### config.mk
export PLATFORM = asap7
export DESIGN_NAME = control_sequencer_flat
export DESIGN_NICKNAME = d
export VERILOG_FILES = /design/src/rtl/control_sequencer_if.sv /design/src/rtl/control_sequencer.sv /design/src/flat_wrapper.sv
export SDC_FILE = /design/constraint.sdc
export NUM_CORES = 1
export LEC_CHECK = 0
export ABC_AREA = 1
export BUFFER_PORTS_ARGS = -buffer_cell BUFx2_ASAP7_75t_R
export CAP_MARGIN = 20
export CORE_MARGIN = 2
export CORE_UTILIZATION = 30
export CORNER = BC
export DETAILED_ROUTE_END_ITERATION = 8
export GPL_TIMING_DRIVEN = 0
export PLACE_DENSITY_LB_ADDON = 0.1
export SLEW_MARGIN = 40
export SYNTH_ARGS = -nofsm -noshare
export SYNTH_HDL_FRONTEND = slang
export SYNTH_SLANG_ARGS = --single-unit
### constraint.sdc
# times in ps, capacitances in fF
create_clock -name clk -period 132 [get_ports clk]
set_input_delay 0 -clock clk [delete_from_list [all_inputs] [get_ports clk]]
set_output_delay 0 -clock clk [all_outputs]
set_load 1 [all_outputs]
### src/rtl/control_sequencer_if.sv
// control_sequencer_if
// Groups the sequencer's step/control signals into one bundle.
//   master : drives clk_en, prog_mode, opcode, flag_c, flag_z;
//            observes ctrl_word, tstate, halted, instr_done
//   slave  : the sequencer side (mirror of master)
interface control_sequencer_if;
    logic        clk_en;
    logic        prog_mode;
    logic [3:0]  opcode;
    logic        flag_c;
    logic        flag_z;
    logic [15:0] ctrl_word;
    logic [2:0]  tstate;
    logic        halted;
    logic        instr_done;

    modport master (
        output clk_en, prog_mode, opcode, flag_c, flag_z,
        input  ctrl_word, tstate, halted, instr_done
    );

    modport slave (
        input  clk_en, prog_mode, opcode, flag_c, flag_z,
        output ctrl_word, tstate, halted, instr_done
    );
endinterface

### src/rtl/control_sequencer.sv
// control_sequencer
// Microcode sequencer for an 8-bit breadboard-style CPU. Steps through
// microsteps T0..T4 per instruction and decodes the 16-bit control word
// from (tstate, opcode, flags).
// Ports:
//   clk   : system clock, rising edge
//   rst_n : asynchronous active-low reset
//   bus   : control_sequencer_if.slave
//           in : clk_en (step enable), prog_mode (RAM programming request),
//                opcode[3:0], flag_c, flag_z
//           out: ctrl_word[15:0] (HLT MI RI RO IO II AI AO EO SU BI OI CE CO J FI),
//                tstate[2:0], halted, instr_done (one-clk pulse on return to T0)
// Parameter:
//   SKIP_IDLE : 1 = cut an instruction short once its remaining steps are all zero
module control_sequencer #(
    parameter int SKIP_IDLE = 1
) (
    input  logic                  clk,
    input  logic                  rst_n,
    control_sequencer_if.slave    bus
);

    typedef enum logic [1:0] {
        ST_RUN  = 2'd0,
        ST_HALT = 2'd1,
        ST_PROG = 2'd2
    } state_t;

    localparam logic [3:0] OP_HLT = 4'hF;

    state_t     state_q, state_d;
    logic [2:0] tstate_q, tstate_d;
    logic       done_q, done_d;

    // Microcode ROM: control word for a given step, opcode and flag set.
    function automatic logic [15:0] step_word(input logic [2:0] t,
                                              input logic [3:0] op,
                                              input logic       c,
                                              input logic       z);
        logic [15:0] w;
        w = 16'h0000;
        case (t)
            3'd0: w = 16'h4004;                   // CO|MI
            3'd1: w = 16'h1408;                   // RO|II|CE
            3'd2: begin
                case (op)
                    4'h1, 4'h2, 4'h3, 4'h4: w = 16'h4800;   // IO|MI
                    4'h5: w = 16'h0A00;                     // IO|AI
                    4'h6: w = 16'h0802;                     // IO|J
                    4'h7: w = c ? 16'h0802 : 16'h0000;
                    4'h8: w = z ? 16'h0802 : 16'h0000;
                    4'hE: w = 16'h0110;                     // AO|OI
                    4'hF: w = 16'h8000;                     // HLT
                    default: w = 16'h0000;
                endcase
            end
            3'd3: begin
                case (op)
                    4'h1: w = 16'h1200;                     // RO|AI
                    4'h2, 4'h3: w = 16'h1020;               // RO|BI
                    4'h4: w = 16'h2100;                     // AO|RI
                    default: w = 16'h0000;
                endcase
            end
            3'd4: begin
                case (op)
                    4'h2: w = 16'h0281;                     // EO|AI|FI
                    4'h3: w = 16'h02C1;                     // EO|AI|SU|FI
                    default: w = 16'h0000;
                endcase
            end
            default: w = 16'h0000;
        endcase
        return w;
    endfunction

    // Next step after Tn (n = 2,3): early return to T0 when the following
    // word is empty and skipping is enabled.
    function automatic logic skip_after(input logic [2:0] t,
                                        input logic [3:0] op,
                                        input logic       c,
                                        input logic       z);
        return (SKIP_IDLE != 0) && (step_word(t + 3'd1, op, c, z) == 16'h0000);
    endfunction

    always_ff @(posedge clk or negedge rst_n) begin
        if (!rst_n) begin
            state_q  <= ST_RUN;
            tstate_q <= 3'd0;
            done_q   <= 1'b0;
        end else begin
            state_q  <= state_d;
            tstate_q <= tstate_d;
            done_q   <= done_d;
        end
    end

    always_comb begin
        state_d  = state_q;
        tstate_d = tstate_q;
        done_d   = 1'b0;
        if (bus.prog_mode) begin
            // Programming request wins regardless of clk_en, even mid-instruction.
            state_d  = ST_PROG;
            tstate_d = 3'd0;
        end else begin
            case (state_q)
                ST_PROG: begin
                    state_d  = ST_RUN;
                    tstate_d = 3'd0;
                end
                ST_HALT: begin
                    state_d  = ST_HALT;
                    tstate_d = 3'd0;
                end
                default: begin
                    if (bus.clk_en) begin
                        case (tstate_q)
                            3'd0: tstate_d = 3'd1;
                            3'd1: tstate_d = 3'd2;
                            3'd2: begin
                                if (bus.opcode == OP_HLT) begin
                                    state_d  = ST_HALT;
                                    tstate_d = 3'd0;
                                end else if (skip_after(3'd2, bus.opcode, bus.flag_c, bus.flag_z)) begin
                                    tstate_d = 3'd0;
                                    done_d   = 1'b1;
                                end else begin
                                    tstate_d = 3'd3;
                                end
                            end
                            3'd3: begin
                                if (skip_after(3'd3, bus.opcode, bus.flag_c, bus.flag_z)) begin
                                    tstate_d = 3'd0;
                                    done_d   = 1'b1;
                                end else begin
                                    tstate_d = 3'd4;
                                end
                            end
                            default: begin
                                tstate_d = 3'd0;
                                done_d   = 1'b1;
                            end
                        endcase
                    end
                end
            endcase
        end
    end

    // ctrl_word is forced quiet during reset, programming and halt so no
    // partial step ever reaches the datapath.
    always_comb begin
        bus.ctrl_word = 16'h0000;
        if (rst_n && !bus.prog_mode && state_q == ST_RUN)
            bus.ctrl_word = step_word(tstate_q, bus.opcode, bus.flag_c, bus.flag_z);
    end

    assign bus.tstate     = tstate_q;
    assign bus.halted     = (state_q == ST_HALT);
    assign bus.instr_done = done_q;

endmodule

### src/flat_wrapper.sv
// flat-port wrapper written by rule: the top's interface ports become plain ports
module control_sequencer_flat 
#(
    parameter int SKIP_IDLE = 1
)
  (clk, rst_n, bus_clk_en, bus_prog_mode, bus_opcode, bus_flag_c, bus_flag_z, bus_ctrl_word, bus_tstate, bus_halted, bus_instr_done);
  control_sequencer_if bus_i ();
  input  logic clk;
  input  logic rst_n;
  input wire logic [$bits(bus_i.clk_en)-1:0] bus_clk_en;
  input wire logic [$bits(bus_i.prog_mode)-1:0] bus_prog_mode;
  input wire logic [$bits(bus_i.opcode)-1:0] bus_opcode;
  input wire logic [$bits(bus_i.flag_c)-1:0] bus_flag_c;
  input wire logic [$bits(bus_i.flag_z)-1:0] bus_flag_z;
  output wire logic [$bits(bus_i.ctrl_word)-1:0] bus_ctrl_word;
  output wire logic [$bits(bus_i.tstate)-1:0] bus_tstate;
  output wire logic [$bits(bus_i.halted)-1:0] bus_halted;
  output wire logic [$bits(bus_i.instr_done)-1:0] bus_instr_done;
  assign bus_i.clk_en = bus_clk_en;
  assign bus_i.prog_mode = bus_prog_mode;
  assign bus_i.opcode = bus_opcode;
  assign bus_i.flag_c = bus_flag_c;
  assign bus_i.flag_z = bus_flag_z;
  assign bus_ctrl_word = bus_i.ctrl_word;
  assign bus_tstate = bus_i.tstate;
  assign bus_halted = bus_i.halted;
  assign bus_instr_done = bus_i.instr_done;
  control_sequencer #(.SKIP_IDLE(SKIP_IDLE)) u_core (.clk(clk), .rst_n(rst_n), .bus(bus_i));
endmodule
; ---- After elaboration in Yosys (flattened, before gate mapping)
; Index checks and enable logic that the tools add are counted.
[word_totals]
word_cells = 70
regBits = 6
inputBits = 10
[classes]
mux = 35
reduce_logical = 16
n_eq_ne = 16
[op_table]
columns = cell, n
row1 = $mux 16, 10
row2 = $pmux 16 s7, 1
row3 = $pmux 16 s5, 1
row4 = $pmux 14 s3, 1
row5 = $logic_not 16->1, 2
row6 = $mux 12, 2
row7 = $pmux 10 s2, 1
row8 = $eq 4x3->1 const B, 4
row9 = $mux 3, 5
row10 = $eq 4x4->1 const B, 3
row11 = $pmux 3 s4, 1
row12 = $reduce_bool 4->1, 3
row13 = $mux 2, 5
row14 = $eq 4x2->1 const B, 2
row15 = $eq 3x2->1 const B, 2
row16 = $mux 1, 6
row17 = $reduce_or 2->1, 3
row18 = $eq 4x1->1 const B, 1
row19 = $pmux 2 s2, 1
row20 = $reduce_or 4->1, 1
row21 = $eq 3x1->1 const B, 1
row22 = $eq 3x3->1 const B, 1
row23 = $logic_not 3->1, 1
row24 = $pmux 1 s3, 1
row25 = 7 further kinds, 8

; ---- Depth between registers and ports, before layout
; Gate-level depths: netlist of the first run.
[depth]
depth_word = 15
depth_mapped = 7
depth_no_buf = 7

; ---- Worst setup path after synthesis of the first run
; No wires, ideal clock.
[synth_path]
kind = reg-to-output
start = register u_core.state_q[0]
end = output port bus_ctrl_word[10]
t_arrival_ps = 146.5
path_slack_ps = -14.5
path_stages_with_launch = 6
n_path_buf = 1
required_ps = 132.0
path_cell_list = DFFASRHQNx1 AND2x2 NAND3x2 INVx1 AND2x2 BUFx2
[synth_between]
elab_chain_len = 3
[synth_lines]
columns = item, line
row1 = "start, declared", control_sequencer.sv:31  ; state_t state_q, state_d;
row2 = "start signal, assigned", control_sequencer.sv:92  ; state_q <= state_d;
row3 = $logic_not 2->1, control_sequencer.sv:155  ; if (rst_n && !bus.prog_mode && state_q == ST_RUN)
row4 = $logic_and 1x1->1, control_sequencer.sv:155
row5 = $mux 16, control_sequencer.sv:155
row6 = "end, declared", flat_wrapper.sv:15  ; output wire logic [$bits(bus_i.ctrl_word)-1:0] bus_ctrl_word;
; Every way passes these cells.

; ---- Worst setup path in the final report of the first run
[layout_path]
start = register u_core.tstate_q[2], in the netlist u_core.bus.tstate[2]
end = output port bus_ctrl_word[8]
[layout_between]
elab_chain_len = 3
word_cells_on_any_way = 7
cone_classes = eq/ne: 4 / mux: 2 / reduce/logical: 1
[layout_lines]
columns = item, line
row1 = "start, declared", control_sequencer.sv:32  ; logic [2:0] tstate_q, tstate_d;
row2 = "start signal, assigned", control_sequencer.sv:93  ; tstate_q <= tstate_d;
row3 = $eq 3x3->1 (tied with other cells), control_sequencer.sv:42  ; case (t)
row4 = $pmux 16 s5 *, control_sequencer.sv:42
row5 = $mux 16 *, control_sequencer.sv:155
; Every way passes the cells marked *; elsewhere a longest branch is shown, timed or not.

==> impl_results.md, run 1 <==
- Most frequent cells in the layout: BUFx2 (27), BUFx3 (23), NOR2x1 (19)
- Crit. End Element: primary output
- Area after DPL: 15.8 um2
- Final Net Count: 174
- Min-delay worst type: input port to register
- Initial DRT Pass Iterations: 2
- Pwr Total: 0.175 mW
- Status: finished, violations left
- Die W: around 10 um
- Die height: 10.4 um
- Final Hold Vio Count: 0
- Final worst-path cycle share: 130%
- Yosys cell types: 23
- Synthesis warning total: 1
- Worst vdd rail ir drop: 2.35 mV
- Placed insts: roughly 180
- ANT cells: 0
- M4 wire len: 31 um
- Sink Count: 6
- Placer congestion estimate: around 0.5
- Power per cell area: 9640 nW/um2
- Detail Route Antenna Nets: 0
- Max Cap Viol: 0
- DPL Wire Length: 245 um
- Clock Skew: 1.37 ps
- CTS tree: done
- Leak: 12.0 nW
- Worst-path clk slew: 10 ps
- Avg Inst Size Synth: approximately 0.11 um2
- CP max FO: 4
- Clock Path Buffers: 2
- Most common cell after layout, fill and taps aside: BUFx2
- CTS root buf: BUFx2
- IO Pins: 31
- Gate Count Post-Synth: 106
- Post-route M2 wirelength: 113 um
- Num CTS Buffers: 3
- Std-Cell Rows: 22
- Synth Cell Area: 12.1 um2
- Final TNS setup: -639 ps
- Final slew viol count: 0
- Initial Utilization: 32.6%
- First-pass GRT wire length: 487 um
- Die area: 107 um2
- Vias per cell: 4.97
- End-of-flow core utilization: 48.7%
- Worst Max-Slew Pin Slew: 39.3 ps
- Drt total wl: 292 um
- Unrepaired setup endpoints after global routing: true
- Routed via count: a little over 1,000
- Relative slew slack: 87.7%
- Skew-Pair Late Insertion Delay: 27 ps
- Core ar.: between 30 and 40 um2
- Vias in the first global route: 1,078
- Final hold slack: 1.27 ps
- Htree depth: 1
- Global route overflow: 0
- Global Route Usage Sum: approximately 3.5%
- Register bit total from synthesis: 6
- DRC viols: 0
- Clock period minus worst slack: around 170 ps
- Sequential share of the synthesized area: 18.8%
- WL/cell: 1.42 um
- Reg2reg setup slack: -24 ps
- Post-Layout Inst Area: 18.1 um2
- Setup ws final: -39.3 ps
- Peak Freq: 5840 MHz
- Register Area: around 2.3 um2
- Largest net degree at the start of global routing: 7
- M3 routed WL: 132 um
- Final setup viols: 22
- I/O Buffers: 29
- Multi-input gate area: approximately 8.6 um2
- Fraction of layout cells with a size suffix above 1: 54.9%
- Layout fillers: between 200 and 250
- Place WS: -28.8 ps
- Arr. time, crit path: 171 ps
- Startpoint types: register
- Violated checks: negative setup slack
- Area Growth Syn to Fin: 49.5%
- Post-route insts no fill: 206
- Required time of the critical path: 132 ps
- Crit Path Class: register to primary output
- Drt initial violations: 6
cells in the mapped netlist:
cell,n,share of area (%)
AND2x2,11,7.9
AND3x1,2,1.4
AO21x1,2,1.4
AO21x2,1,0.84
AOI21x1,5,4.8
BUFx2,2,1.2
BUFx3,1,0.72
BUFx6f,1,1.2
DFFASRHQNx1,6,19
INVx1,13,4.7
INVx2,3,1.4
INVx4,1,0.72
INVx8,1,1.2
NAND2x1,11,7.9
NAND2x2,3,3.6
NAND3x1,5,6.6
NAND3x2,2,4.8
NOR2x1,20,14
NOR2x2,4,4.8
OA21x2,2,1.7
OAI21x1,6,5.8
OAI22x1,3,3.6
TIEHIx1,1,0.36
critical path: stages (launching register included):
cell and delay, ps:
DFFASRHQNx1 42, BUFx6f 18, INVx8 6, NOR2x2 10
NAND2x2 19, NOR2x2 14, INVx2 10, OAI22x1 9
BUFx3 15
metal layers:
layer  global-route usage, %  part of all wire (%)  vias to the layer above
M1                         -                     -                      430
M2                      7.12                    39                      523
M3                      6.33                    45                       53
M4                      2.25                    11                       17
M5                      1.44                   5.1                        0
M6                         0                     0                        0
M7                         0                     0                        -
final cells by class:
cell class                 instances  area share, %
buffer                             4           2.17
clock buffer                       3           1.21
inverter                          18           5.55
multi-input combinational         77           47.4
sequential                         6           12.5
tap                               44           7.07
tie                                6           1.45
timing repair buffer              48           22.6
report_power, final:
part / switching [mW] / internal, mW / leakage (nW) / total [mW]
Clock: 0.0245 / 0.0302 / 0.130 / 0.0546
Combinational: 0.0454 / 0.0307 / 11.3 / 0.0760
Sequential: 0.00134 / 0.0428 / 0.622 / 0.0441
kinds of logic after synthesis:
group           synth area share [%]
simple gates                    51.6
buf+inv                         11.2
compound gates                  18.1
flops                           18.8
other cells                    0.361
final timing paths:
check,from,endpoint,cells after the start
setup / recovery,u_core.bus.tstate[2]$_DFFE_PN0P_,bus_ctrl_word[8],8
hold / removal,bus_prog_mode,u_core.state_q[1]$_DFFE_PN0P_,3
setup reg to reg,u_core.bus.tstate[2]$_DFFE_PN0P_,u_core.state_q[1]$_DFFE_PN0P_,8
hold reg to reg,u_core.state_q[0]$_DFFE_PN0P_,u_core.state_q[0]$_DFFE_PN0P_,2
max in group asynchronous,rst_n,u_core.bus.instr_done$_DFF_PN0_,4
min in group asynchronous,rst_n,u_core.bus.tstate[1]$_DFFE_PN0P_,4
flip-flops by register name (all words and copies together), names as in the netlist:
| register | flops |
|---|---|
| u_core.state_q | 2 |
| u_core.bus.instr_done | 1 |
| u_core.bus.tstate | 3 |
repair_timing:
item | CTS | global route
setup endpoints to repair | 22 | 22
pin swaps | 14 | 6
hold endpoints to repair | 10 | 0
hold buffers | 5 | 0
gates resized for setup | 18 | 1
setup buffers | 14 | 0
(Power assumes the default switching activity.)
==> run 2, diff against run 1 <==
Settings changed: PLACE_DENSITY_LB_ADDON 0.1 to not set.
Clock period 132 ps to 209 ps, I/O delays scaled along.
==> impl_results.md, run 2 (synthesis results as in run 1) <==
- Routed via count: 902
- Reg2reg path depth: 7
- Drt initial violations: 11
- Final Net Count: between 150 and 200
- Most common cell after layout, fill and taps aside: BUFx2
- Post-CTS Setup Inserts: 0
- Max Cap Viol: 0
- Final TNS setup: 0 ps
- Unrepaired setup endpoints after global routing: false
- CTS tree: done
- Crit. End Element: primary output
- Num CTS Buffers: 3
- Final worst-path cycle share: 94.7%
- Area Growth Syn to Fin: 34.0%
- IO Pins: 31
- Final setup viols: 0
- End of the worst register-to-register path: u_core.state_q[1]$_DFFE_PN0P_
- DRC viols: 0
- Final Hold Vio Count: 0
- CP max FO: 6
- Clock Path Buffers: 2
- Fraction of layout cells with a size suffix above 1: a little under half
- Worst r2r src: u_core.bus.tstate[2]$_DFFE_PN0P_
- Std-Cell Rows: 22
- WP buf/inv: 3
- ANT cells: 0
- DPL Wire Length: between 200 and 250 um
- Detail Route Antenna Nets: 0
- WL/cell: 1.31 um
- Leak: 9.24 nW
- Skew-Pair Late Insertion Delay: about 26 ps
- Peak Freq: 5050 MHz
- CP cell instances: AND2x2 > NAND3x2 > INVx1 > AND2x2 > BUFx2 > BUFx2
- Pwr Total: 0.103 mW
- Min-Delay Endpoint: u_core.bus.instr_done$_DFF_PN0_
- Sink Count: 6
- Final slew viol count: 0
- Crit Path Class: register to primary output
- Power per cell area: around 6300 nW/um2
- Die area: 107 um2
- Worst-path clk slew: slightly above 9 ps
- Required time of the critical path: 209 ps
- Worst Max-Slew Pin Slew: 42.4 ps
- Core ar.: 37.2 um2
- I/O Buffers: 29
- Global Route Usage Sum: 3.07%
- Die height: 10.4 um
- Critical hold path startpoint: bus_clk_en
- CP top delay family: simple AND/OR/NAND/NOR gates
- Max incr delay on CP: 55 ps
- Htree depth: 1
- Die W: 10.4 um
- Slowest cell on the critical path: DFFASRHQNx1
- Vias in the first global route: roughly 940
- Vias per cell: between 4 and 5
- Clock period minus worst slack: 198 ps
- Most frequent cells in the layout: BUFx2 (38), NOR2x1 (20), INVx1 (13)
- Min-delay worst type: input port to register
- Status: finished, final reports clean
- First-pass GRT wire length: 438 um
- Placer congestion estimate: approximately 0.49
- Largest net degree at the start of global routing: 7
- Worst vdd rail ir drop: between 1.5 and 2 mV
- Clock Skew: 0.909 ps
- Max reg flops: 3
- Reg2reg setup slack: 53 ps
- Hold Crit Depth: 3
- Initial DRT Pass Iterations: 2
- Initial Utilization: 32.6%
- Global route overflow: 0
- Relative slew slack: between 80 and 90%
- Startpoint types: register
- CTS root buf: BUFx2
- Arr. time, crit path: 198 ps
- Drt total wl: 251 um
[run 2: cell count changes in the layout (fill, tap and decap cells not counted), moves of 2 or more]
cell / change
BUFx2: +11
INVx1: +2
INVx2: -2
BUFx3: -22
BUFx6f: -4
[run 2: worst max path at each step]
stage | cells past startpoint | end | from | slack (ps)
6_report | 6 | bus_ctrl_word[10] | u_core.state_q[0]$_DFFE_PN0P_ | 11
4_1_cts | 6 | bus_ctrl_word[10] | u_core.state_q[0]$_DFFE_PN0P_ | 11
5_1_grt | 6 | bus_ctrl_word[10] | u_core.state_q[0]$_DFFE_PN0P_ | 3
3_3_place_gp | 6 | bus_ctrl_word[10] | u_core.state_q[0]$_DFFE_PN0P_ | 42
2_1_floorplan | 5 | bus_ctrl_word[10] | u_core.state_q[0]$_DFFE_PN0P_ | 62
3_5_place_dp | 6 | bus_ctrl_word[10] | u_core.state_q[0]$_DFFE_PN0P_ | 39
[run 2: tightest hold or removal path: stages]
cell and delay (ps):
BUFx2 17, NAND2x1 14, AOI21x1 7
[run 2: timing repair]
| action | CTS | global route |
|---|---|---|
| resized for setup | 0 | 0 |
| endpoints found under the hold margin | 8 | 0 |
| hold buffers | 4 | 0 |
[run 2: metrics by stage]
| step | utilization, % | instance area (um2) | cells | hold slack [ps] | setup WS (ps) |
|---|---|---|---|---|---|
| finish | 43.7 | 16.3 | 191 | 1.61 | 11.1 |
| global route | 43.7 | 16.3 | 191 | 1.27 | 3.36 |
| CTS | 43.7 | 16.3 | 191 | 1.19 | 10.5 |
| detailed placement | 42.3 | 15.7 | 184 | 5.19 | 39.2 |
| global placement | 42.3 | 15.7 | 184 | 5.27 | 41.6 |
| floorplan | - | 12.3 | 111 | -16.9 | 62.5 |
[run 2: layout make-up]
class                           instances  area, um2
Multi-Input combinational cell         77       8.46
Inverter                               18      0.977
Sequential cell                         6       2.27
Timing Repair Buffer                   33       2.41
Tap cell                               44       1.28
Buffer                                  4      0.379
Tie cell                                6      0.262
Fill cell                             215       21.0
Clock buffer                            3      0.219
[run 2: power breakdown]
group | switching, mW | internal [mW]
clock network | 0.0146 | 0.0190
logic | 0.0261 | 0.0147
registers | 0.00132 | 0.0270
[run 2: routing by layer]
metal | wire, um | GRT usage, %
M2 | 99 | 6.25
M3 | 123 | 6.22
M4 | 21 | 1.66
M5 | 7 | 0.758
M6 | 0 | 0
M7 | 0 | 0
